## config.mk

```make
export PLATFORM = ihp-sg13g2
export DESIGN_NAME = mdu_issue_ctrl
export DESIGN_NICKNAME = d
export VERILOG_FILES = /design/src/rtl/mdu_issue_ctrl_pkg.sv /design/src/rtl/mdu_issue_ctrl_special.sv /design/src/rtl/mdu_issue_ctrl.sv
export SDC_FILE = /design/constraint.sdc
export NUM_CORES = 1
export LEC_CHECK = 0
export CORE_ASPECT_RATIO = 0.5
export CORE_MARGIN = 18
export CORE_UTILIZATION = 60
export DETAILED_ROUTE_END_ITERATION = 10
export DONT_BUFFER_PORTS = 1
export PLACE_DENSITY = 0.87
export SYNTH_ARGS = -nofsm -noshare
export SYNTH_HDL_FRONTEND = slang
export SYNTH_HIERARCHICAL = 1
export SYNTH_SLANG_ARGS = --single-unit
```

## constraint.sdc

```tcl
create_clock -name clk -period 2.3 [get_ports clk]
set_clock_uncertainty 0.2 [all_clocks]
set_input_delay 0.69 -clock clk [delete_from_list [all_inputs] [get_ports clk]]
set_output_delay 0.69 -clock clk [all_outputs]
set_load 0.005 [all_outputs]
```

## src/rtl/mdu_issue_ctrl_pkg.sv

```systemverilog
// Shared types and constants for the M-extension issue controller.
package mdu_issue_ctrl_pkg;

  localparam int MDU_XLEN = 32;

  // RV32M funct3 encodings.
  typedef enum logic [2:0] {
    MUL    = 3'b000,
    MULH   = 3'b001,
    MULHSU = 3'b010,
    MULHU  = 3'b011,
    DIV    = 3'b100,
    DIVU   = 3'b101,
    REM    = 3'b110,
    REMU   = 3'b111
  } muldiv_funct3_t;

  // Issue controller states.
  typedef enum logic [1:0] {
    IDLE  = 2'd0,
    RUN   = 2'd1,
    DRAIN = 2'd2,
    RESP  = 2'd3
  } mdu_ctrl_state_t;

  localparam logic [31:0] XLEN_MIN_SIGNED = 32'h8000_0000;
  localparam logic [31:0] ALL_ONES        = 32'hFFFF_FFFF;

endpackage

```

## src/rtl/mdu_issue_ctrl_special.sv

```systemverilog
// Combinational detection of M-ops whose result is known without the mdu:
// divide by zero, signed divide overflow and multiply by zero.
module mdu_issue_ctrl_special
  import mdu_issue_ctrl_pkg::*;
(
  input  logic [2:0]  funct3_i,
  input  logic [31:0] a_i,
  input  logic [31:0] b_i,
  output logic        is_special_o,
  output logic [31:0] special_result_o
);

  logic a_zero_s;
  logic b_zero_s;
  logic sovf_s;

  assign a_zero_s = (a_i == 32'h0000_0000);
  assign b_zero_s = (b_i == 32'h0000_0000);
  assign sovf_s   = (a_i == XLEN_MIN_SIGNED) && (b_i == ALL_ONES);

  // Classify the op and pick the architecturally defined result.
  always_comb begin
    is_special_o     = 1'b0;
    special_result_o = 32'h0000_0000;
    case (funct3_i)
      MUL, MULH, MULHSU, MULHU: begin
        if (a_zero_s || b_zero_s) begin
          is_special_o     = 1'b1;
          special_result_o = 32'h0000_0000;
        end else begin
          is_special_o     = 1'b0;
        end
      end
      DIV: begin
        if (b_zero_s) begin
          is_special_o     = 1'b1;
          special_result_o = ALL_ONES;
        end else if (sovf_s) begin
          is_special_o     = 1'b1;
          special_result_o = XLEN_MIN_SIGNED;
        end else begin
          is_special_o     = 1'b0;
        end
      end
      DIVU: begin
        if (b_zero_s) begin
          is_special_o     = 1'b1;
          special_result_o = ALL_ONES;
        end else begin
          is_special_o     = 1'b0;
        end
      end
      REM: begin
        if (b_zero_s) begin
          is_special_o     = 1'b1;
          special_result_o = a_i;
        end else if (sovf_s) begin
          is_special_o     = 1'b1;
          special_result_o = 32'h0000_0000;
        end else begin
          is_special_o     = 1'b0;
        end
      end
      REMU: begin
        if (b_zero_s) begin
          is_special_o     = 1'b1;
          special_result_o = a_i;
        end else begin
          is_special_o     = 1'b0;
        end
      end
      default: begin
        is_special_o = 1'b0;
      end
    endcase
  end

endmodule

```

## src/rtl/mdu_issue_ctrl.sv

```systemverilog
// Issue/stall controller between EX and the mdu. Holds one M-op, keeps
// mdu_start high until done, resolves special cases locally, absorbs
// flushes of in-flight ops and flags a hung mdu via a watchdog.
module mdu_issue_ctrl
  import mdu_issue_ctrl_pkg::*;
#(
  parameter int XLEN        = MDU_XLEN,
  parameter int WDOG_CYCLES = 64
) (
  input  logic            clk,
  input  logic            rst,
  input  logic            ex_valid,
  input  logic [2:0]      ex_funct3,
  input  logic [XLEN-1:0] ex_rs1,
  input  logic [XLEN-1:0] ex_rs2,
  input  logic [4:0]      ex_rd,
  input  logic            flush,
  output logic            stall,
  output logic            wb_valid,
  output logic [4:0]      wb_rd,
  output logic [XLEN-1:0] wb_data,
  output logic            mdu_start,
  output logic [2:0]      mdu_funct3,
  output logic [XLEN-1:0] mdu_a,
  output logic [XLEN-1:0] mdu_b,
  input  logic [XLEN-1:0] mdu_f,
  input  logic            mdu_done,
  output logic            err
);

  localparam int WDW = (WDOG_CYCLES > 2) ? $clog2(WDOG_CYCLES) : 1;
  localparam logic [WDW-1:0] WDOG_LAST = WDW'(WDOG_CYCLES - 1);

  mdu_ctrl_state_t state_q, state_d;
  logic [2:0]      funct3_q, funct3_d;
  logic [XLEN-1:0] a_q, a_d;
  logic [XLEN-1:0] b_q, b_d;
  logic [4:0]      rd_q, rd_d;
  logic [4:0]      wb_rd_q, wb_rd_d;
  logic [XLEN-1:0] wb_data_q, wb_data_d;
  logic [WDW-1:0]  wdog_q, wdog_d;
  logic            err_q, err_d;
  logic            stall_s;
  logic            is_special_s;
  logic [XLEN-1:0] special_result_s;
  logic            wdog_last_s;

  mdu_issue_ctrl_special u_special (
    .funct3_i         (ex_funct3),
    .a_i              (ex_rs1),
    .b_i              (ex_rs2),
    .is_special_o     (is_special_s),
    .special_result_o (special_result_s)
  );

  assign wdog_last_s = (wdog_q == WDOG_LAST);

  // Next-state, datapath capture and stall decode.
  always_comb begin
    state_d   = state_q;
    funct3_d  = funct3_q;
    a_d       = a_q;
    b_d       = b_q;
    rd_d      = rd_q;
    wb_rd_d   = wb_rd_q;
    wb_data_d = wb_data_q;
    wdog_d    = wdog_q;
    err_d     = err_q;
    stall_s   = 1'b0;
    case (state_q)
      IDLE: begin
        if (ex_valid && !flush) begin
          stall_s  = 1'b1;
          funct3_d = ex_funct3;
          a_d      = ex_rs1;
          b_d      = ex_rs2;
          rd_d     = ex_rd;
          if (is_special_s) begin
            wb_data_d = special_result_s;
            wb_rd_d   = ex_rd;
            state_d   = RESP;
          end else begin
            wdog_d  = {WDW{1'b0}};
            state_d = RUN;
          end
        end else begin
          stall_s = 1'b0;
        end
      end
      RUN: begin
        stall_s = 1'b1;
        if (mdu_done) begin
          if (flush) begin
            // Flushed in the completing cycle: the result is discarded.
            state_d = IDLE;
          end else begin
            wb_data_d = mdu_f;
            wb_rd_d   = rd_q;
            state_d   = RESP;
          end
        end else if (wdog_last_s) begin
          err_d   = 1'b1;
          state_d = IDLE;
        end else if (flush) begin
          wdog_d  = {WDW{1'b0}};
          state_d = DRAIN;
        end else begin
          wdog_d = wdog_q + WDW'(1);
        end
      end
      DRAIN: begin
        // The mdu cannot abort, so the killed op runs to completion silently.
        stall_s = ex_valid;
        if (mdu_done) begin
          state_d = IDLE;
        end else if (wdog_last_s) begin
          err_d   = 1'b1;
          state_d = IDLE;
        end else begin
          wdog_d = wdog_q + WDW'(1);
        end
      end
      RESP: begin
        // The op is older than any flush seen here, so it always retires.
        stall_s = 1'b0;
        state_d = IDLE;
      end
      default: begin
        stall_s = 1'b0;
        state_d = IDLE;
      end
    endcase
  end

  // State and datapath registers with synchronous active-low reset.
  always_ff @(posedge clk) begin
    if (!rst) begin
      state_q   <= IDLE;
      funct3_q  <= 3'b000;
      a_q       <= {XLEN{1'b0}};
      b_q       <= {XLEN{1'b0}};
      rd_q      <= 5'd0;
      wb_rd_q   <= 5'd0;
      wb_data_q <= {XLEN{1'b0}};
      wdog_q    <= {WDW{1'b0}};
      err_q     <= 1'b0;
    end else begin
      state_q   <= state_d;
      funct3_q  <= funct3_d;
      a_q       <= a_d;
      b_q       <= b_d;
      rd_q      <= rd_d;
      wb_rd_q   <= wb_rd_d;
      wb_data_q <= wb_data_d;
      wdog_q    <= wdog_d;
      err_q     <= err_d;
    end
  end

  assign stall      = stall_s;
  assign wb_valid   = (state_q == RESP);
  assign mdu_start  = (state_q == RUN) || (state_q == DRAIN);
  assign wb_rd      = wb_rd_q;
  assign wb_data    = wb_data_q;
  assign mdu_funct3 = funct3_q;
  assign mdu_a      = a_q;
  assign mdu_b      = b_q;
  assign err        = err_q;

endmodule

```

## Word level (Yosys, flattened, before mapping)

Cells that the tools add are included.

| cells by class | value |
|---|---|
| add/subtract/negate cells | 1 |
| eq/ne operators | 24 |
| muxes and demuxes | 39 |
| bitwise operators | 1 |
| reduce and logical (&&, ||, !) cells | 21 |

Operators by type and width:

| operator | count |
|---|---|
| 2-to-1 mux 32 bit | 8 |
| case mux 32 bit (4 select lines) | 1 |
| equality test 32 bit (second input constant) | 2 |
| zero test 32 bit | 2 |
| case mux 32 bit (2 select lines) | 1 |
| 2-to-1 mux 6 bit | 7 |
| 2-to-1 mux 5 bit | 4 |
| != test 2 bit (second input constant) | 9 |
| case mux 6 bit (3 select lines) | 1 |
| 2-to-1 mux 2 bit | 8 |
| equality test 3 bit (second input constant) | 4 |
| case mux 5 bit (2 select lines) | 1 |
| case mux 2 bit (4 select lines) | 1 |
| OR reduction 2 bit | 4 |
| AND reduction 7 bit | 1 |
| adder 6 x 1 -> 6 bit (second input constant) | 1 |
| equality test 3 x 2 -> 1 bit (second input constant) | 2 |
| equality test 6 bit (second input constant) | 1 |
| AND reduction 3 bit | 2 |
| 2-to-1 mux 1 bit | 5 |
| AND reduction 5 bit | 1 |
| equality test 2 bit (second input constant) | 2 |
| != test 4 bit (second input constant) | 1 |
| case mux 1 bit (4 select lines) | 1 |
| other kinds (14) | 16 |

| word-level totals | value |
|---|---|
| register bits | 118 |
| output and inout port bits | 108 |
| word-level logic and storage cells | 95 |

## Logic depth before layout (Yosys ltp)

Gate-level depths: netlist (run 1).

| logic depth | value |
|---|---|
| depth after elaboration | 8 |
| depth in mapped cells | 11 |
| mapped depth without buffers | 9 |

## Hierarchy

Netlist (run 1), hierarchy kept.

By module, submodules not included:

| module | times used | cells each | area an instance (µm²) | seq. area each (µm²) |
|---|---|---|---|---|
| mdu_issue_ctrl | 1 | 526 | 10726.6 | 5780.7 |
| mdu_issue_ctrl_special | 1 | 111 | 1153.9 | 0.0 |

## Worst setup path after synthesis (run 1)

OpenSTA, ideal clock, no wires.

| path | value |
|---|---|
| path kind | input to register |
| start point | input ex_rs1[24] |
| end point | register wb_data_q[23], in the netlist wb_data[23] |
| setup time | 0.126 ns |
| arrival time | 1.779 ns |
| slack | 0.195 ns |
| stages on the path | 11 |
| buffers on the path | 2 |
| cell sequence | nor4_1 -> nand4_1 -> nor2_1 -> nand4_1 -> nand2_1 -> nand3b_1 -> a21oi_2 -> buf_4 -> buf_2 -> nand2_1 -> a21oi_1 |

| between the ends | value |
|---|---|
| longest elaborated chain between the ends | 7 |

RTL lines:

| item | RTL line | RTL |
|---|---|---|
| from (decl) | mdu_issue_ctrl.sv:14 | `input logic [XLEN-1:0] ex_rs1,` |
| equality test 32 bit | mdu_issue_ctrl_special.sv:19 | `assign sovf_s = (a_i == XLEN_MIN_SIGNED) && (b_i == ALL_ONES);` |
| logical AND 1 bit | mdu_issue_ctrl_special.sv:19 |  |
| 2-to-1 mux 1 bit | mdu_issue_ctrl_special.sv:38, mdu_issue_ctrl_special.sv:57 |  |
| 2-to-1 mux 1 bit | mdu_issue_ctrl_special.sv:35 | `if (b_zero_s) begin` |
| case mux 1 bit (3 select lines) (*) | mdu_issue_ctrl_special.sv:25 | `case (funct3_i)` |
| via is_special_s | mdu_issue_ctrl.sv:44 | `logic is_special_s;` |
| != test 2 bit (no source line) (*) | -- |  |
| AND reduction 5 bit (no source line) (*) | -- |  |
| to (signal assigned) | mdu_issue_ctrl.sv:144 | `wb_data_q <= {XLEN{1'b0}};` |
| to (signal assigned) | mdu_issue_ctrl.sv:154 | `wb_data_q <= wb_data_d;` |
| to (decl) | mdu_issue_ctrl.sv:40 | `logic [XLEN-1:0] wb_data_q, wb_data_d;` |

Mark *: on every way through the listed nets, which the timed path passes. The rest lies on a longest branch.
A chain may end at the register's enable or synchronous reset.

## Worst setup path in the final report (run 1)

| path | value |
|---|---|
| start point | input ex_rs1[4] |
| end point | register wb_data_q[25], in the netlist wb_data[25] |

The elaborated chain is that of the path after synthesis.

==> results of run 1 <==
[metal layers]
metal,share of wire,up-vias,global-route usage
Metal3,0.41,186,0.163
Metal2,0.55,2357,0.293
Metal5,0,-,0
Metal1,-,2508,-
Metal4,0.041,0,0.00300
[report_power, final]
group          internal, mW  switching (mW)  total [mW]
Sequential             2.87          0.0385        2.91
Clock                  2.07           0.831        2.90
Combinational         0.148           0.122       0.270
[cells in the final DEF, fill, tap and decap left out]
cell        n
nor4_1     17
buf_4       4
buf_16     16
a21oi_2    31
nor3_1      5
nand2b_1   42
tiehi     118
buf_1      30
or4_1       1
mux2_1    109
buf_8      39
dfrbpq_1  118
buf_2      19
a221oi_1    2
nand4_1    15
nand3b_1    3
o21ai_1     7
or3_1       1
a21o_1      1
a22oi_1     6
and4_1      2
and3_1      2
nor2_1      3
a21oi_1    46
inv_1      53
or2_1       2
and2_1     75
nand3_1    10
nand2_1    45
[how the worst max path moves through the flow]
stage	from	slack (ns)	depth (start not counted)	endpoint
6_report	ex_rs1[4]	0.20	11	wb_data[25]$_SDFFE_PN0P_
2_1_floorplan	ex_rs1[24]	0.20	11	wb_data[23]$_SDFFE_PN0P_
5_1_grt	ex_rs1[23]	0.07	11	wb_data[25]$_SDFFE_PN0P_
4_1_cts	ex_funct3[0]	0.18	12	wb_data[31]$_SDFFE_PN0P_
3_3_place_gp	ex_funct3[0]	-0.09	12	wb_rd[2]$_SDFFE_PN0P_
3_5_place_dp	ex_funct3[0]	-0.18	12	wb_data[25]$_SDFFE_PN0P_
[cells in the mapped netlist, drive strengths merged]
cell type / number
and2: 75
a21oi: 77
a221oi: 2
a21o: 1
mux2: 109
and4: 2
dfrbpq: 118
nor4: 17
nor3: 5
nor2: 3
buf: 50
tiehi: 1
or2: 2
nand3b: 3
nand2: 45
or3: 1
a22oi: 6
inv: 43
nand4: 15
nand3: 10
nand2b: 42
or4: 1
and3: 2
o21ai: 7
[cell families (layout without fill, tap and decap cells)]
group | after synthesis | count (layout) | share of synthesized area
multiplexers | 109 | 109 | 0.166
buffers and inverters | 93 | 161 | 0.0880
other | 1 | 118 | 0.000611
AND/OR/NAND/NOR | 223 | 223 | 0.171
flip-flops | 118 | 118 | 0.487
AO/OA/AOI/OAI | 93 | 93 | 0.0873
[stage by stage]
step	power (mW)	worst slack, ns	util
final	6.08	0.202	0.720
after global routing	6.25	0.0651	0.720
after CTS	6.09	0.180	0.720
after global placement	3.19	-0.0899	0.640
after detailed placement	3.19	-0.178	0.640
after floorplan	3.19	0.195	-
[critical path: stages]
cell	delay, ns
nor4_1	0.20
nand4_1	0.16
nor2_1	0.16
nand4_1	0.15
nand2_1	0.11
nand3b_1	0.12
a21oi_2	0.12
buf_4	0.15
buf_2	0.11
nand2_1	0.06
a21oi_1	0.09
[state kept, by name (all words and copies together) (netlist names)]
name        count
wb_data        32
rd_q            5
mdu_b          32
mdu_a          32
err             1
wdog_q          6
mdu_funct3      3
state_q         2
wb_rd           5
[cell type report]
cell class / instances / area, µm² / area share
clock buffers: 49 / 1500 / 0.107
clock inverters: 10 / 54.4 / 0.00387
inverters: 43 / 234 / 0.0166
multi-input cells: 425 / 5050 / 0.359
flip-flops and latches: 118 / 5780 / 0.411
tie cells: 118 / 856 / 0.0609
repair buffers: 59 / 590 / 0.0419
==> impl_metrics.yaml, run 1 <==
timing:
  slew_violations: 0
  rsz0062_at_grt: "false"
  period_needed_ns: 2.10
  finalSetupViolations: 0
  setup-tns-final_ns: 0
  finalCritPeriodShare: 0.912
  fmaxAchievable_mhz: 477
  fin_worst_hold_slack_ns: 0.114
  drv_fanout: 1
  max_slew_margin: 0.864
  hold_viol_final: 0
  worst_slew_pin_slew_ns: 0.340
die:
  rows: 26
  start_util: 0.608
  dieWidth_um: 235
  io_pins: 217
  core_area_mm2: 0.0195
  nWellTaps: 0
  dieArea_mm2: 0.0318
  die-height_um: 136
drt:
  ant_nets: 0
  wl_metal3_mm: 11.0
  wl_metal4_mm: 1.09
  finalWirelength_mm: 26.7
  dr_total_vias: 5051
  wirelength_metal2_mm: 14.7
  drt_iter0_markers: 386
  routedWlPerCell_um: 32.5
  drc: 0
  via_per_inst: 6.14
  dr.pass1.iters: 4
cts:
  path_clk_slew_ns: 0.02
  cts_buffer_depth: 3
  cts_sinks: 118
  cts_max_level: 5
  numCtsBuffers: 49
  worstSkewPairLatency_ns: 0.36
  cts_tree: "built"
  cts_hold_buf: 0
  cts_setup_buffers: 0
  cts_resized: 0
  root_buffer: "buf_8"
finish:
  drive_gt1_frac: 0.133
  n_fill_cell: 842
  fin_area_mm2: 0.0141
  area_growth_pct: 18.4
  diodes: 0
  instances_no_fill: 822
  nets: 923
synth:
  yosysWarnings: 4
  synth.largest_area_cell: "dfrbpq_1"
  syn_avg_cell_area_um2: 18.7
  seq_area_frac_synth: 0.487
  synthTopCellsByArea: "dfrbpq_1 49%, mux2_1 17%, and2_1 5.7%"
  synth_area_mm2: 0.0119
  synth.distinct_cells: 29
  synthCells: 637
  synth_top_area_frac: 0.487
  ys_seq_elements: 118
setup_path:
  cp_data_arrival_time_ns: 2.13
  r2r.worst_path.cells: 6
  cp-start-kind: "input pin"
  r2r-end: "mdu_b[4]$_SDFFE_PN0P_"
  cp.required_ns: 2.33
  end_kind: "register"
  crit_fanout: 8
  timing.rr.start: "state_q[1]$_SDFFE_PN0P_"
  path_class: "in2reg"
  rrSetupSlack_ns: 0.78
placement:
  dp_hpwl_mm: 21.2
  placed_area_mm2: 0.0125
  dpl.cell_count: 763
  gp_congestion: 0.583
  portBuffers: 0
min_path:
  worstHoldPathCells: 2
  hold_start: "err$_SDFFE_PN0P_"
  hold_path_class: "reg2reg"
  whs_endpoint: "err$_SDFFE_PN0P_"
global_route:
  grt_pass1_wl_mm: 39.2
  grt_usage: 0.110
  grt_pass1_vias: 5174
  overflow: 0
  grt_max_degree: 77
  antenna_found_initial: 0
run:
  max_cap_viol_count: 0
status:
  status: "finished, violations left"
  violations: "fanout limit"
power:
  p_per_area_mw_per_mm2: 432
  leakagePower_nw: 446
  vdd.ir_drop.worst_uv: 6610
Note: power is estimated with default switching activity, not from simulation.
==> inputs of run 2 (changes only) <==
- CORE_MARGIN: 18 -> 25
- CORE_UTILIZATION: 60 -> 38
- PLACE_DENSITY: 0.87 -> 0.62
- clock period: 2.3 -> 2.2 ns (I/O delays scaled with it)
==> run 2 against run 1 <==
Critical path depth stayed put; setup slack worse by 0.080 ns; critical path type unchanged; via count is 0.67% lower; highest routed layer is now Metal5; the run still ends with fanout limit unresolved; largest power group unchanged; clock power is 4% higher.
==> impl_metrics.yaml, run 2 (synthesis results as in run 1) <==
finish:
  nets: 927
  area_growth_pct: 18.8
  drive_gt1_frac: 0.125
  instances_no_fill: 826
  diodes: 0
  n_fill_cell: 1758
  fin_util: 0.467
  final_cell_mix: "118 x dfrbpq_1, 118 x tiehi, 109 x mux2_1, 75 x and2_1, 53 x inv_1"
setup_path:
  path_delay_family: "simple AND/OR/NAND/NOR gates"
  timing.rr.start: "state_q[0]$_SDFFE_PN0P_"
  r2r-end: "mdu_a[15]$_SDFFE_PN0P_"
  crit_fanout: 8
  critPathBufInv: 2
  max_stage_delay_ns: 0.20
  cp.depth: 11
  r2r.worst_path.cells: 7
  slowest_stage: "nand4_1"
  cp.required_ns: 2.23
  end_kind: "register"
  rrSetupSlack_ns: 0.52
  path_class: "in2reg"
  worstPathCellList: "nor4_2 > nand4_1 > nor2_2 > nand4_1 > nand2_1 > nand3b_1 > a21oi_2 > buf_8 > buf_2 > nand2_1 > a21oi_1"
  cp-start-kind: "input pin"
  cp_data_arrival_time_ns: 2.11
cts:
  numCtsBuffers: 49
  cts_setup_buffers: 0
  cts_hold_buf: 0
  cts_max_level: 5
  worstSkewPairLatency_ns: 0.36
  path_clk_slew_ns: 0.02
  cts_sinks: 118
  cts_buffer_depth: 3
  root_buffer: "buf_8"
  cts_tree: "built"
drt:
  routedWlPerCell_um: 35.9
  dr.pass1.iters: 4
  ant_nets: 0
  dr_total_vias: 5017
  drc: 0
  finalWirelength_mm: 29.7
  drt_iter0_markers: 272
  via_per_inst: 6.07
global_route:
  overflow: 0
  grt_max_degree: 77
  grt_pass1_wl_mm: 42.5
  grt_usage: 0.0741
  antenna_found_initial: 0
  grt_pass1_vias: 5129
timing:
  fmaxAchievable_mhz: 481
  finalCritPeriodShare: 0.944
  worst_slew_pin_slew_ns: 0.399
  hold_viol_final: 0
  drv_fanout: 1
  period_needed_ns: 2.08
  finalSetupViolations: 0
  fin_worst_hold_slack_ns: 0.108
  slew_violations: 0
  max_slew_margin: 0.841
run:
  max_cap_viol_count: 0
die:
  io_pins: 217
  dieWidth_um: 300
  nWellTaps: 0
  core_area_mm2: 0.0302
  rows: 32
  dieArea_mm2: 0.0525
  die-height_um: 175
  start_util: 0.394
placement:
  portBuffers: 0
  gp_congestion: 0.504
  dpl.cell_count: 767
  dp_hpwl_mm: 24.1
status:
  violations: "fanout limit"
  status: "finished, violations left"
power:
  p_per_area_mw_per_mm2: 450
  vdd.ir_drop.worst_uv: 4440
  leakagePower_nw: 1090
min_path:
  hold_path_class: "reg2reg"
  worstHoldPathCells: 2
  whs_endpoint: "err$_SDFFE_PN0P_"
  hold_start: "err$_SDFFE_PN0P_"
## run 2: metal layers
metal,track usage,up-vias,wire (µm)
Metal1,-,2524,-
Metal2,0.208,2386,18000
Metal3,0.100,105,10800
Metal4,0,2,815
Metal5,0,-,6
## run 2: worst min-delay path, stage by stage (launching register included)
cell and delay (ns):
dfrbpq_1 0.19, inv_1 0.04, a21oi_1 0.05
## run 2: per-stage QoR
stage	setup TNS, ns	area [µm²]	total power, mW	setup slack (ns)
3_3_place_gp	-6.43	12500	3.33	-0.189
2_1_floorplan	0	12700	3.33	0.125
4_1_cts	0	14100	6.37	0.0713
3_5_place_dp	-10.19	12500	3.34	-0.291
6_report	0	14100	6.35	0.123
5_1_grt	-0.0158	14100	6.53	-0.0158
## run 2: how the worst max path moves through the flow
stage,startpoint,endpoint
global route,ex_rs1[1],wb_rd[3]$_SDFFE_PN0P_
global placement,ex_rs1[1],wb_rd[4]$_SDFFE_PN0P_
finish,ex_rs1[1],wb_rd[3]$_SDFFE_PN0P_
CTS,ex_rs1[1],wb_rd[3]$_SDFFE_PN0P_
detailed placement,ex_rs1[1],wb_rd[3]$_SDFFE_PN0P_
floorplan,ex_rs1[24],wb_data[23]$_SDFFE_PN0P_
## run 2: report_power, final
part / switching [mW] / internal [mW] / total [mW]
Clock: 0.865 / 2.16 / 3.03
Sequential: 0.0426 / 3.00 / 3.04
Combinational: 0.122 / 0.151 / 0.273
## run 2: repair_timing
action                                  in CTS  in global routing
hold endpoints to repair                     0                  0
endpoints found under the setup margin       0                 37
resized for setup                            0                  3
## run 2: cell type report
class / count / area (µm²) / area share
clock buffers: 49 / 1500 / 0.107
repair buffers: 63 / 611 / 0.0433
inverters: 43 / 234 / 0.0166
tie cells: 118 / 856 / 0.0607
multi-input cells: 425 / 5070 / 0.359
clock inverters: 10 / 54.4 / 0.00386
flip-flops and latches: 118 / 5780 / 0.410
==> inputs of run 3 (changes only) <==
- clock period: 2.2 -> 2.35 ns (I/O delays scaled with it)
==> run 3 against run 2 <==
The run still ends with fanout limit unresolved; cell count decreased by 1.1%; via count decreased by 1.2%; core utilization down 0.18 points; critical endpoint is now wb_rd[4]$_SDFFE_PN0P_; largest power group unchanged.
==> impl_metrics.yaml, run 3 (synthesis results as in run 1) <==
status:
  status: "finished, violations left"
  violations: "fanout limit"
drt:
  drt_iter0_markers: 229
  dr.pass1.iters: 4
  via_per_inst: 6.07
  dr_total_vias: 4956
  ant_nets: 0
  routedWlPerCell_um: 36.4
  finalWirelength_mm: 29.8
  drc: 0
setup_path:
  max_stage_delay_ns: 0.20
  slowest_stage: "nor4_2"
  crit_fanout: 8
  worstPathCellList: "nor4_2 > buf_2 > nand4_1 > nor2_1 > nand4_1 > nand2_1 > nand3b_1 > a21oi_2 > buf_8 > buf_4 > nand2_1 > a21oi_1"
  path_class: "in2reg"
  cp.required_ns: 2.38
  end_kind: "register"
  critPathBufInv: 3
  path_delay_family: "simple AND/OR/NAND/NOR gates"
  cp_data_arrival_time_ns: 2.21
  cp-start-kind: "input pin"
cts:
  worstSkewPairLatency_ns: 0.36
  cts_buffer_depth: 3
  numCtsBuffers: 49
  root_buffer: "buf_8"
  cts_sinks: 118
  path_clk_slew_ns: 0.02
  cts_tree: "built"
  cts_max_level: 5
  cts_setup_buffers: 0
finish:
  diodes: 0
  nets: 918
  drive_gt1_frac: 0.130
  fin_util: 0.466
  instances_no_fill: 817
  fin_area_mm2: 0.0141
  final_cell_mix: "118 x dfrbpq_1, 118 x tiehi, 109 x mux2_1, 75 x and2_1, 53 x inv_1"
  area_growth_pct: 18.3
  n_fill_cell: 1747
timing:
  finalCritPeriodShare: 0.931
  slew_violations: 0
  hold_viol_final: 0
  drv_fanout: 1
  period_needed_ns: 2.19
  worst_slew_pin_slew_ns: 0.354
  rsz0062_at_grt: "false"
  fin_ws_ns: 0.163
  max_slew_margin: 0.859
  fmaxAchievable_mhz: 457
  finalSetupViolations: 0
placement:
  placed_area_mm2: 0.0125
  dpl.cell_count: 758
  dp_hpwl_mm: 24.2
  portBuffers: 0
  gp_congestion: 0.504
  place_ws_ns: -0.299
die:
  rows: 32
  dieWidth_um: 300
  nWellTaps: 0
  die-height_um: 175
  io_pins: 217
  dieArea_mm2: 0.0525
  start_util: 0.394
  core_area_mm2: 0.0302
global_route:
  grt_pass1_wl_mm: 42.6
  grt_max_degree: 77
  overflow: 0
  grt_usage: 0.0742
  grt_pass1_vias: 5120
  antenna_found_initial: 0
power:
  leakagePower_nw: 1100
  p_per_area_mw_per_mm2: 423
  vdd.ir_drop.worst_uv: 4390
  total_power_mw: 5.94
run:
  max_cap_viol_count: 0
min_path:
  hold_path_class: "reg2reg"
run 3: cell types whose count changed in the layout (fill, tap and decap cells not counted), sizes merged:
| cell | previous run | this run |
|---|---|---|
| buf | 112 | 103 |
run 3: cell type report:
class,count,area [µm²],area share
clock buffers,49,1500,0.107
repair buffers,54,572,0.0407
tie cells,118,856,0.0609
multi-input cells,425,5060,0.360
clock inverters,10,54.4,0.00387
inverters,43,234,0.0166
flip-flops and latches,118,5780,0.411
run 3: worst reg2reg max path, stage by stage, from the launching register on:
cell and delay [ns]:
dfrbpq_1 0.24, buf_1 0.17, nand2b_1 0.27, buf_1 0.23
buf_1 0.22, mux2_1 0.18, nand2_1 0.06, a21oi_1 0.07
run 3: routing by layer:
metal	vias up	wire, µm	global-route usage
Metal2	2392	18400	0.210
Metal3	70	10800	0.0987
Metal1	2494	-	-
Metal4	0	619	0
Metal5	-	0	0
run 3: through the flow:
stage                     setup TNS, ns  hold WS [ns]
after floorplan                       0        0.0776
after global placement            -6.13         0.114
after detailed placement         -10.65         0.118
after CTS                             0         0.124
after global routing                  0         0.141
final                                 0         0.109
run 3: worst paths after layout:
kind / start / end / slack (ns) / cells after the start
setup / recovery: ex_rs1[1] / wb_rd[4]$_SDFFE_PN0P_ / 0.16 / 12
hold reg to reg: err$_SDFFE_PN0P_ / err$_SDFFE_PN0P_ / 0.11 / 2
setup reg to reg: state_q[0]$_SDFFE_PN0P_ / wb_data[18]$_SDFFE_PN0P_ / 0.58 / 7
hold / removal: err$_SDFFE_PN0P_ / err$_SDFFE_PN0P_ / 0.11 / 2
run 3: power by group:
group	switching [mW]	internal (mW)	total, mW
combinational	0.114	0.142	0.256
sequential	0.0395	2.81	2.85
clock	0.808	2.03	2.84
run 3: timing repair:
action | in CTS | in global routing
hold endpoints to repair | 0 | 0
gates resized for setup | 0 | 1
hold buffers | 0 | 0
endpoints found under the setup margin | 0 | 7
